`src/rtl/regfile_write_arbiter.sv`:
```
// regfile_write_arbiter
// Shares the register file's single write port between two writeback
// requesters: requester 0 is the ALU/execute result and requester 1 is the
// memory load result. Each requester owns a 1-entry holding slot. The winning
// slot drives registered regfile write outputs (reg_write, write_register,
// write_data, grant_id).
//
// Handshake: a slot accepts {reg, data} at a posedge where wbN_valid &&
// wbN_ready. wbN_ready = !occ_N || grant_N, so a slot being granted can be
// refilled at the same edge. The requester must hold valid/reg/data stable
// until it sees ready; ready never depends on valid.
//
// Optional feature macro: REGARB_FIXED_PRIO_EN
//   undefined : round-robin between the two slots when both are occupied
//   defined   : fixed priority, requester 1 (load) always wins on contention;
//               requester 0 can starve while loads keep streaming in
//
// Writes to XZR_IDX consume a grant cycle but leave reg_write low.

module regfile_write_arbiter #(
  parameter int DATA_W  = 64,
  parameter int ADDR_W  = 5,
  parameter int XZR_IDX = 31
) (
  input  logic              clk,
  input  logic              rst_n,
  input  logic              wb0_valid,
  output logic              wb0_ready,
  input  logic [ADDR_W-1:0] wb0_reg,
  input  logic [DATA_W-1:0] wb0_data,
  input  logic              wb1_valid,
  output logic              wb1_ready,
  input  logic [ADDR_W-1:0] wb1_reg,
  input  logic [DATA_W-1:0] wb1_data,
  output logic              reg_write,
  output logic [ADDR_W-1:0] write_register,
  output logic [DATA_W-1:0] write_data,
  output logic              grant_id,
  output logic              contention
);

  localparam logic [ADDR_W-1:0] XZR = XZR_IDX[ADDR_W-1:0];

  // Holding slots
  logic              occ_0, occ_1;
  logic [ADDR_W-1:0] reg_0, reg_1;
  logic [DATA_W-1:0] data_0, data_1;

  logic              grant_0, grant_1;
  logic              acc_0, acc_1;
  logic [ADDR_W-1:0] sel_reg;
  logic [DATA_W-1:0] sel_data;

`ifndef REGARB_FIXED_PRIO_EN
  // Round-robin pointer: 0 means requester 0 wins the next contention
  logic rr;
`endif

  // Grant selection from slot occupancy
  always_comb begin
    grant_0 = 1'b0;
    grant_1 = 1'b0;
    if (occ_0 && occ_1) begin
`ifdef REGARB_FIXED_PRIO_EN
      grant_1 = 1'b1;
`else
      grant_0 = !rr;
      grant_1 = rr;
`endif
    end else begin
      grant_0 = occ_0;
      grant_1 = occ_1;
    end
  end

  // Ready, accept, contention and the winning entry's payload
  always_comb begin
    wb0_ready  = !occ_0 || grant_0;
    wb1_ready  = !occ_1 || grant_1;
    acc_0      = wb0_valid && wb0_ready;
    acc_1      = wb1_valid && wb1_ready;
    contention = occ_0 && occ_1;
    sel_reg    = grant_1 ? reg_1  : reg_0;
    sel_data   = grant_1 ? data_1 : data_0;
  end

  // Slot 0: load on accept, clear on grant unless refilled at the same edge
  always_ff @(posedge clk or negedge rst_n) begin
    if (!rst_n) begin
      occ_0  <= 1'b0;
      reg_0  <= '0;
      data_0 <= '0;
    end else if (acc_0) begin
      occ_0  <= 1'b1;
      reg_0  <= wb0_reg;
      data_0 <= wb0_data;
    end else if (grant_0) begin
      occ_0  <= 1'b0;
    end
  end

  // Slot 1: load on accept, clear on grant unless refilled at the same edge
  always_ff @(posedge clk or negedge rst_n) begin
    if (!rst_n) begin
      occ_1  <= 1'b0;
      reg_1  <= '0;
      data_1 <= '0;
    end else if (acc_1) begin
      occ_1  <= 1'b1;
      reg_1  <= wb1_reg;
      data_1 <= wb1_data;
    end else if (grant_1) begin
      occ_1  <= 1'b0;
    end
  end

`ifndef REGARB_FIXED_PRIO_EN
  // Round-robin pointer moves to the requester that did not just win
  always_ff @(posedge clk or negedge rst_n) begin
    if (!rst_n) begin
      rr <= 1'b0;
    end else if (grant_0) begin
      rr <= 1'b1;
    end else if (grant_1) begin
      rr <= 1'b0;
    end
  end
`endif

  // Registered regfile write port; index/data/grant_id hold when idle
  always_ff @(posedge clk or negedge rst_n) begin
    if (!rst_n) begin
      reg_write      <= 1'b0;
      write_register <= '0;
      write_data     <= '0;
      grant_id       <= 1'b0;
    end else if (grant_0 || grant_1) begin
      reg_write      <= (sel_reg != XZR);
      write_register <= sel_reg;
      write_data     <= sel_data;
      grant_id       <= grant_1;
    end else begin
      reg_write      <= 1'b0;
    end
  end

endmodule

```
`config.mk`:
```
export PLATFORM = ihp-sg13g2
export DESIGN_NAME = regfile_write_arbiter
export DESIGN_NICKNAME = d
export VERILOG_FILES = /design/src/rtl/regfile_write_arbiter.sv
export SDC_FILE = /design/constraint.sdc
export NUM_CORES = 1
export LEC_CHECK = 0
export ABC_AREA = 1
export BUFFER_PORTS_ARGS = -buffer_cell sg13g2_buf_2
export CAP_MARGIN = 20
export CORE_ASPECT_RATIO = 1.25
export CORE_MARGIN = 20
export CORE_UTILIZATION = 55
export CTS_BUF_LIST = sg13g2_buf_4
export DETAILED_ROUTE_END_ITERATION = 8
export PLACE_DENSITY = 0.83
export REMOVE_ABC_BUFFERS = 1
export SLEW_MARGIN = 25
export SYNTH_ARGS = -nofsm -noshare
export SYNTH_HDL_FRONTEND = slang
export SYNTH_SLANG_ARGS = --single-unit
```
`constraint.sdc`:
```
create_clock -name clk -period 1.1 [get_ports clk]
set_input_delay 0.275 -clock clk [delete_from_list [all_inputs] [get_ports clk]]
set_output_delay 0.275 -clock clk [all_outputs]
set_load 0.005 [all_outputs]
```
==> results of run 1 <==
-- synthesized netlist by cell type --
cell | count | area, sq um
a21o_1 | 1 | 12.70
a21oi_1 | 3 | 27.22
a21oi_2 | 1 | 14.52
buf_1 | 2 | 14.52
buf_16 | 17 | 771.1
buf_2 | 14 | 127.0
buf_4 | 3 | 43.55
buf_8 | 9 | 212.3
dfrbpq_1 | 212 | 10390
inv_1 | 2 | 10.89
inv_4 | 3 | 32.66
mux2_1 | 140 | 2540
nand2_1 | 139 | 1009
nand2_2 | 7 | 76.20
nand2b_1 | 3 | 27.22
nand3_1 | 132 | 1198
nor2_1 | 4 | 29.03
nor2_2 | 1 | 10.89
nor2b_1 | 2 | 18.14
o21ai_1 | 1 | 9.072
-- per-stage QoR --
stage | utilization, % | cells
6_report | 68.73 | 1073
3_5_place_dp | 65.07 | 991
4_1_cts | 68.04 | 1061
2_1_floorplan | - | 651
3_3_place_gp | 64.97 | 987
5_1_grt | 68.73 | 1073
-- worst max path at each step --
stage | startpoint | endpoint | slack, ns | depth (start not counted)
6_report | occ_0 | wb1_ready | -0.002 | 4
3_5_place_dp | occ_0 | write_data[41] | -0.07 | 6
5_1_grt | occ_0 | wb1_ready | -0.07 | 4
2_1_floorplan | occ_1 | write_register[0] | -0.55 | 3
4_1_cts | occ_1 | wb0_ready | -0.02 | 4
3_3_place_gp | wb0_valid | data_0[14] | 0.07 | 5
-- registers in the layout, summed over array words and instances (netlist names) --
signal          count
data_0             64
data_1             64
write_data         64
reg_0               5
reg_1               5
write_register      5
grant_id            1
occ_0               1
occ_1               1
reg_write           1
rr                  1
-- cells by family after synthesis --
| group | synth area share (%) |
|---|---|
| DFF | 62.68 |
| AOI/OAI and AO/OA | 0.3833 |
| and+or+nand+nor | 14.29 |
| muxes | 15.33 |
| buffers and inverters | 7.315 |
-- report_power, final --
group,internal [mW],total [mW],switching [mW]
clock network,1.70,3.46,1.76
registers,13.9,14.9,0.940
logic,3.38,6.15,2.78
total,19.0,24.5,5.48
-- metal layers --
layer | part of all wire, % | track usage [%]
Metal2 | 57 | 25.05
Metal3 | 41 | 13.77
Metal4 | 2.2 | 0.08807
Metal5 | 0 | 0
-- area by class of cell --
class,instances,area [sq um],area share [%]
Clock buffer,49,711.2,3.532
Clock inverter,18,114.3,0.5676
Inverter,5,43.55,0.2162
Multi-Input combinational cell,434,4971,24.68
Sequential cell,212,10390,51.59
Timing Repair Buffer,355,3910,19.41
-- placed cells by master (no fill, tap or decap) --
master    synthesis  final
nand2_2           7      7
inv_1             2     13
a21o_1            1      1
nor2_1            4      4
nor2b_1           2      2
inv_2             0      6
inv_4             3      4
nand3_1         132    132
buf_2            14    237
nor2_2            1      1
nand2_1         139    139
a21oi_1           3      3
buf_1             2     56
a21oi_2           1      1
buf_8             9     50
mux2_1          140    140
o21ai_1           1      1
buf_4             3     61
dfrbpq_1        212    210
dfrbpq_2          0      2
nand2b_1          3      3
-- worst min-delay path, stage by stage --
cell,delay [ns]
buf_2,0.06
nor2_1,0.06
a21oi_1,0.03
-- repair_timing --
item	4_1_cts	5_1_grt
gates resized for setup	5	25
setup buffers	4	12
pin swaps	0	3
endpoints found under the hold margin	0	0
endpoints found under the setup margin	44	94
==> results.tsv, run 1 <==
metric	value	unit
period utilization	100.2	%
GRT Util Overall	9.390	%
Final Hold Fails	0	
unrepaired setup endpoints after global routing	true	
post-route setup TNS	-0.001683	ns
hold-fix buffers at CTS	0	
post-synthesis sequential area ratio	62.68	%
CP peak stage delay	0.20	ns
first-pass GRT wire length	49.18	mm
I/O Buffers	215	
required time worst endpoint	0.82	ns
type of the tightest min-delay check	in -> reg	
RR Startpoint	occ_0	
largest net degree at the start of global routing	9	
Fmax	0.9077	GHz
Worst setup SP type	register	
drc violations	0	
grt total ovfl	0	
Metal4 wire length	716	um
Yosys reg bits	212	
die area	45700	sq um
MaxCap Viol Count	0	
Detail Route Antenna Nets	0	
worst-path maximum fanout	3	
routed length on Metal2	18.57	mm
CP max-delay cell	dfrbpq_2	
core region area	29300	sq um
DPL Wire Length	26.18	mm
DR WL/cell	30.53	um
Starting Density	56.54	%
outcome	finished with violations	
delay-heaviest family, CP	flip-flops	
leakage	740.0	nW
post-layout min period	1.102	ns
most frequent cell on the critical path	nand2_2	
worst reg-to-reg setup slack	0.04	ns
final slew viol count	0	
Worst Path Arrival	0.83	ns
r2r endpoint	data_1[35]	
# rows	50	
Well Taps	0	
HP Start	wb1_reg[3]	
vias per cell	5.790	
cell breakdown of the critical path	nand2_2 > inv_4 > nand2_2 > buf_8	
Synth Cell Area	16570	sq um
Rel. slew slack	90.69	%
via count	6213	
total placed instance area	19070	sq um
Metal3 WL	13.48	mm
Area Overhead vs Synth	21.55	%
First-pass DRT Iterations	4	
vias in the first global route	6686	
number of distinct library cells after synthesis	20	
mean post-synth cell area	23.81	sq um
clock transition at the registers of the reported paths	0.05	ns
initial antenna violation count	0	
fin area	20140	sq um
Worst Reg-to-Reg Cells	8	
layout cell share with drive strength beyond 1	34.39	%
worst hold slack	0.1044	ns
CTS tree	built	
max-fanout violation count	0	
IO Count	216	
Clock Skew	0.01036	ns
htree depth	3	
CP Class	reg -> out	
total power	24.49	mW
die width	195.2	um
Antenna diodes	0	
worst vdd ir	20.26	mV
initial drt markers	261	
Num CTS Buffers	43	
final setup margin	-0.001683	ns
Layout fillers	1295	
Clock Path Buffers	3	
CP Buf/Inv Count	2	
Root Buffer	buf_4	
failing checks	setup timing	
routability congestion estimate	0.5799	
Worst Tran Pin Value	0.2335	ns
Total Routed Length	32.76	mm
TritonCTS Sinks	212	
Hold Path Stages	3	
Place WS	-0.06627	ns
worst skew pair latency	0.35	ns
PwrDens	1216	nW/um^2
CP endpoint kind	output pin	
Synth Warn #	1	
Die Y	234.1	um
NumNets Final	1193	
cell count after synthesis	696	
setup violators final	1	
Worst Hold Path EP	reg_1[3]	
Power figures use the tool's default switching activity.
==> run 2, diff against run 1 <==
==> constraint.sdc (replaced) <==
create_clock -name clk -period 1.1 [get_ports clk]
set_input_delay 0.055 -clock clk [delete_from_list [all_inputs] [get_ports clk]]
set_output_delay 0.055 -clock clk [all_outputs]
set_load 0.005 [all_outputs]
==> run 2 against run 1 <==
Against the previous run:
- highest routed layer unchanged
- critical endpoint is now write_data[59]
- utilization rose by 6.1 points
- fmax grew 5.1%
- cell area grew 8.9%
- largest power group unchanged
- wire length is 19% higher
- the flow now finishes without violations
- first-iteration DRC count rose by 66%
==> results.tsv, run 2 (synthesis gave the netlist of run 1 again) <==
metric	value	unit
Place WS	-0.009541	ns
post-layout min period	1.048	ns
die area	45700	sq um
vias per cell	6.015	
Worst setup SP type	register	
initial antenna violation count	0	
Area Overhead vs Synth	32.34	%
NumNets Final	1317	
outcome	finished, final reports clean	
Total Routed Length	39.11	mm
drc violations	0	
leakage	679.4	nW
htree depth	3	
grt total ovfl	0	
unrepaired setup endpoints after global routing	false	
I/O Buffers	215	
required time worst endpoint	1.34	ns
DPL Wire Length	25.82	mm
Worst Path Arrival	1.29	ns
post-route setup TNS	0	ns
setup violators final	0	
final slew viol count	0	
Starting Density	56.54	%
worst skew pair latency	0.38	ns
CTS tree	built	
CP endpoint kind	register	
layout cell share with drive strength beyond 1	29.47	%
routed length on Metal2	22.94	mm
TritonCTS Sinks	212	
PwrDens	1137	nW/um^2
core region area	29300	sq um
period utilization	95.30	%
Well Taps	0	
Metal3 WL	14.39	mm
Metal4 wire length	1.791	mm
DR WL/cell	32.65	um
Clock Skew	0.02022	ns
final setup margin	0.05172	ns
vias in the first global route	7262	
DP Cell Count	985	
# rows	50	
commonest non-fill, non-tap cell in the layout	buf_2	
Rel. slew slack	89.75	%
GRT Util Overall	11.22	%
Root Buffer	buf_4	
initial drt markers	434	
CP Class	reg -> reg	
via count	7206	
Antenna diodes	0	
Num CTS Buffers	43	
largest net degree at the start of global routing	9	
clock transition at the registers of the reported paths	0.05	ns
max-fanout violation count	0	
worst-path maximum fanout	8	
Largest regs	data_0: 64 flops, data_1: 64 flops, write_data: 64 flops	
first-pass GRT wire length	57.69	mm
Final Hold Fails	0	
Fmax	0.9539	GHz
worst vdd ir	14.08	mV
Die Y	234.1	um
most frequent cells in the layout	247 x buf_2, 210 x dfrbpq_1, 140 x mux2_1, 139 x nand2_1, 139 x dlygate4sd3_1	
MaxCap Viol Count	0	
routability congestion estimate	0.5742	
Top Layer Used	Metal4	
non-filler cells, final	1198	
First-pass DRT Iterations	5	
die width	195.2	um
type of the tightest min-delay check	in -> reg	
Worst Tran Pin Value	0.2571	ns
Clock Path Buffers	3	
Detail Route Antenna Nets	0	
IO Count	216	
-- run 2: changes by cell type in the layout (fill, tap and decap cells not counted), sizes merged --
cell / before / now
inv: 23 / 24
buf: 404 / 389
dlygate4sd3: 0 / 139
-- run 2: through the flow --
stage	instance area, sq um	power (mW)	hold WS [ns]	util, %
2_1_floorplan	15400	17.66	0.1520	-
3_3_place_gp	18730	20.56	0.2315	63.93
3_5_place_dp	18730	20.77	0.2477	63.93
4_1_cts	21830	24.50	0.04134	74.51
5_1_grt	21930	25.92	0.04986	74.83
6_report	21930	24.93	0.07354	74.83
-- run 2: area by class of cell --
class	instances	area [sq um]
repair buffers	479	5694
inverters	5	43.55
clock buffers	49	711.2
clock inverters	19	117.9
multi-input cells	434	4971
fillers	1089	7376
flip-flops and latches	212	10390
-- run 2: layer usage --
layer   track usage [%]  vias to the layer above
Metal4           0.3719                        0
Metal5                0                        -
Metal3            14.30                      262
Metal2            32.50                     3392
Metal1                -                     3552
-- run 2: worst max-delay path: stages (launching register included) --
cell and delay, ns:
dfrbpq_2 0.21, nor2_2 0.13, buf_2 0.17, buf_1 0.20, nand2_1 0.14, nand3_1 0.07
-- run 2: power by group --
group | internal [mW] | switching (mW)
Sequential | 13.9 | 1.06
Clock | 1.70 | 1.88
Combinational | 3.41 | 2.96
Total | 19.0 | 5.90
-- run 2: path summary, 6_finish.rpt --
kind,startpoint,end,slack (ns),cells after the start
min in group asynchronous,rst_n,data_0[27],0.34,2
setup / recovery,occ_0,write_data[59],0.05,5
max in group asynchronous,rst_n,write_data[61],0.33,4
setup reg to reg,occ_0,write_data[59],0.05,5
hold / removal,wb1_valid,occ_1,0.07,4
hold reg to reg,data_0[13],write_data[13],0.31,2
-- run 2: timing repair --
| item | in CTS | in global routing |
|---|---|---|
| pin swaps | 0 | 0 |
| hold buffers | 139 | 0 |
| endpoints found under the setup margin | 7 | 137 |
| gates resized for setup | 1 | 11 |
| hold endpoints to repair | 139 | 0 |
| setup buffers | 0 | 6 |
==> run 3, diff against run 2 <==
- CAP_MARGIN: 20 -> default
- MAX_ROUTING_LAYER: default -> Metal4
==> run 3 against run 2 <==
Against the previous run:
- final cell count shrank 0.17%
- sequential share of layout area is essentially flat
- flip-flop and latch count is the same
- setup slack gained 0.012 ns
- first-iteration DRC count shrank 0.92%
- critical endpoint unchanged
- count of clock-buffer cells in the layout is the same
==> results.tsv, run 3 (synthesis gave the netlist of run 1 again) <==
metric	value	unit
outcome	finished, final reports clean	
Worst Tran Pin Value	0.2569	ns
die width	195.2	um
# rows	50	
leakage	679.5	nW
Metal3 WL	14.33	mm
Clock Skew	0.01736	ns
delay-heaviest family, CP	buffers and inverters	
initial antenna violation count	0	
core region area	29300	sq um
IO Count	216	
Num CTS Buffers	43	
Area Overhead vs Synth	32.30	%
routability congestion estimate	0.7088	
worst skew pair latency	0.37	ns
PwrDens	1137	nW/um^2
MaxCap Viol Count	0	
Comb pwr share	25.6	%
drc violations	0	
First-pass DRT Iterations	5	
setup violators final	0	
worst-path maximum fanout	8	
CP endpoint kind	register	
CTS tree	built	
Worst Path Arrival	1.27	ns
most frequent cell on the critical path	buf_8	
layout cell share with drive strength beyond 1	29.52	%
CP max-delay cell	dfrbpq_2	
GRT Util Overall	15.59	%
Seq pwr share	60.1	%
max-fanout violation count	0	
Fmax	0.9652	GHz
Largest regs	data_0: 64 flops, data_1: 64 flops, write_data: 64 flops	
DR WL/cell	32.59	um
htree depth	3	
I/O Buffers	215	
Clock Path Buffers	3	
Starting Density	56.54	%
unrepaired setup endpoints after global routing	false	
non-filler cells, final	1196	
Detail Route Antenna Nets	0	
Root Buffer	buf_4	
Metal4 wire length	2.018	mm
period utilization	94.18	%
type of the tightest min-delay check	in -> reg	
routed length on Metal2	22.62	mm
initial drt markers	430	
final core occ	74.81	%
clock share of power	14.3	%
CP Buf/Inv Count	4	
Total Routed Length	38.98	mm
Final Hold Fails	0	
largest net degree at the start of global routing	9	
CP Class	reg -> reg	
post-layout min period	1.036	ns
vias per cell	6.013	
TritonCTS Sinks	212	
worst vdd ir	14.06	mV
Psw	5.880	mW
Die Y	234.1	um
Antenna diodes	0	
DPL Wire Length	25.82	mm
Worst setup SP type	register	
most frequent cells in the layout	247 x buf_2, 210 x dfrbpq_1, 140 x mux2_1, 139 x nand2_1, 139 x dlygate4sd3_1	
via count	7191	
clock transition at the registers of the reported paths	0.05	ns
Cell Int Power	19.04	mW
vias in the first global route	7311	
sw frac	23.60	%
first-pass GRT wire length	57.92	mm
NumNets Final	1315	
commonest non-fill, non-tap cell in the layout	buf_2	
die area	45700	sq um
required time worst endpoint	1.34	ns
cell breakdown of the critical path	buf_8 > inv_1 > a21oi_2 > buf_8 > buf_2 > nand2_1 > nand3_1	
DP Cell Count	985	
final slew viol count	0	
Rel. slew slack	89.75	%
grt total ovfl	0	
Well Taps	0	
CP peak stage delay	0.22	ns
==> run 3: changes by cell type in the layout (fill, tap and decap cells not counted), sizes merged <==
cell,before,now
buf,389,387
==> run 3: final timing paths <==
check / startpoint / endpoint / slack (ns) / cells after the start
setup / recovery: occ_1 / write_data[59] / 0.06 / 7
hold / removal: wb1_valid / occ_1 / 0.07 / 4
setup reg to reg: occ_1 / write_data[59] / 0.06 / 7
hold reg to reg: data_0[0] / write_data[0] / 0.31 / 2
max in group asynchronous: rst_n / write_data[61] / 0.32 / 4
min in group asynchronous: rst_n / data_0[27] / 0.34 / 2
==> run 3: final cells by class <==
cell class	instances	area, sq um
Inverter	5	43.55
Timing Repair Buffer	477	5688
Clock inverter	19	117.9
Sequential cell	212	10390
Fill cell	1090	7381
Clock buffer	49	711.2
Multi-Input combinational cell	434	4971
==> run 3: per-layer routing <==
| layer | global-route usage [%] | vias up | part of all wire (%) |
|---|---|---|---|
| Metal4 | 0.3719 | 0 | 5.2 |
| Metal5 | - | - | 0 |
| Metal3 | 14.27 | 297 | 37 |
| Metal2 | 32.54 | 3349 | 58 |
| Metal1 | - | 3545 | - |
==> run 3: worst register-to-register path, stage by stage, from the launching register on <==
cell and delay [ns]:
dfrbpq_2 0.22, buf_8 0.09, inv_1 0.04, a21oi_2 0.16, buf_8 0.14, buf_2 0.13, nand2_1 0.09, nand3_1 0.05
==> run 3: through the flow <==
step           setup WS (ns)  total power [mW]  hold WS (ns)  TNS [ns]  cell area, sq um
6_report             0.06398             24.92       0.07451         0             21920
5_1_grt             0.002120             25.92       0.04998         0             21920
4_1_cts             0.008378             24.50       0.04134         0             21830
3_5_place_dp       -0.009541             20.77        0.2477  -0.03329             18730
3_3_place_gp         0.04897             20.56        0.2315         0             18730
2_1_floorplan        -0.5505             17.66        0.1520   -101.68             15400
==> run 3: power by group through the flow <==
stage | clock network (mW) | registers (mW) | logic [mW]
finish | 3.57 | 15.0 | 6.37
global placement | 0 | 14.9 | 5.61
global route | 3.85 | 15.2 | 6.90
floorplan | 0 | 14.7 | 2.92
CTS | 3.50 | 14.9 | 6.12
detailed placement | 0 | 15.0 | 5.78
==> run 3: what timing repair did <==
action                                  4_1_cts  5_1_grt
gates cloned                                  0        0
endpoints found under the setup margin        7      137
setup buffers                                 0        4
hold buffers                                139        0
resized for setup                             1       12
endpoints found under the hold margin       139        0
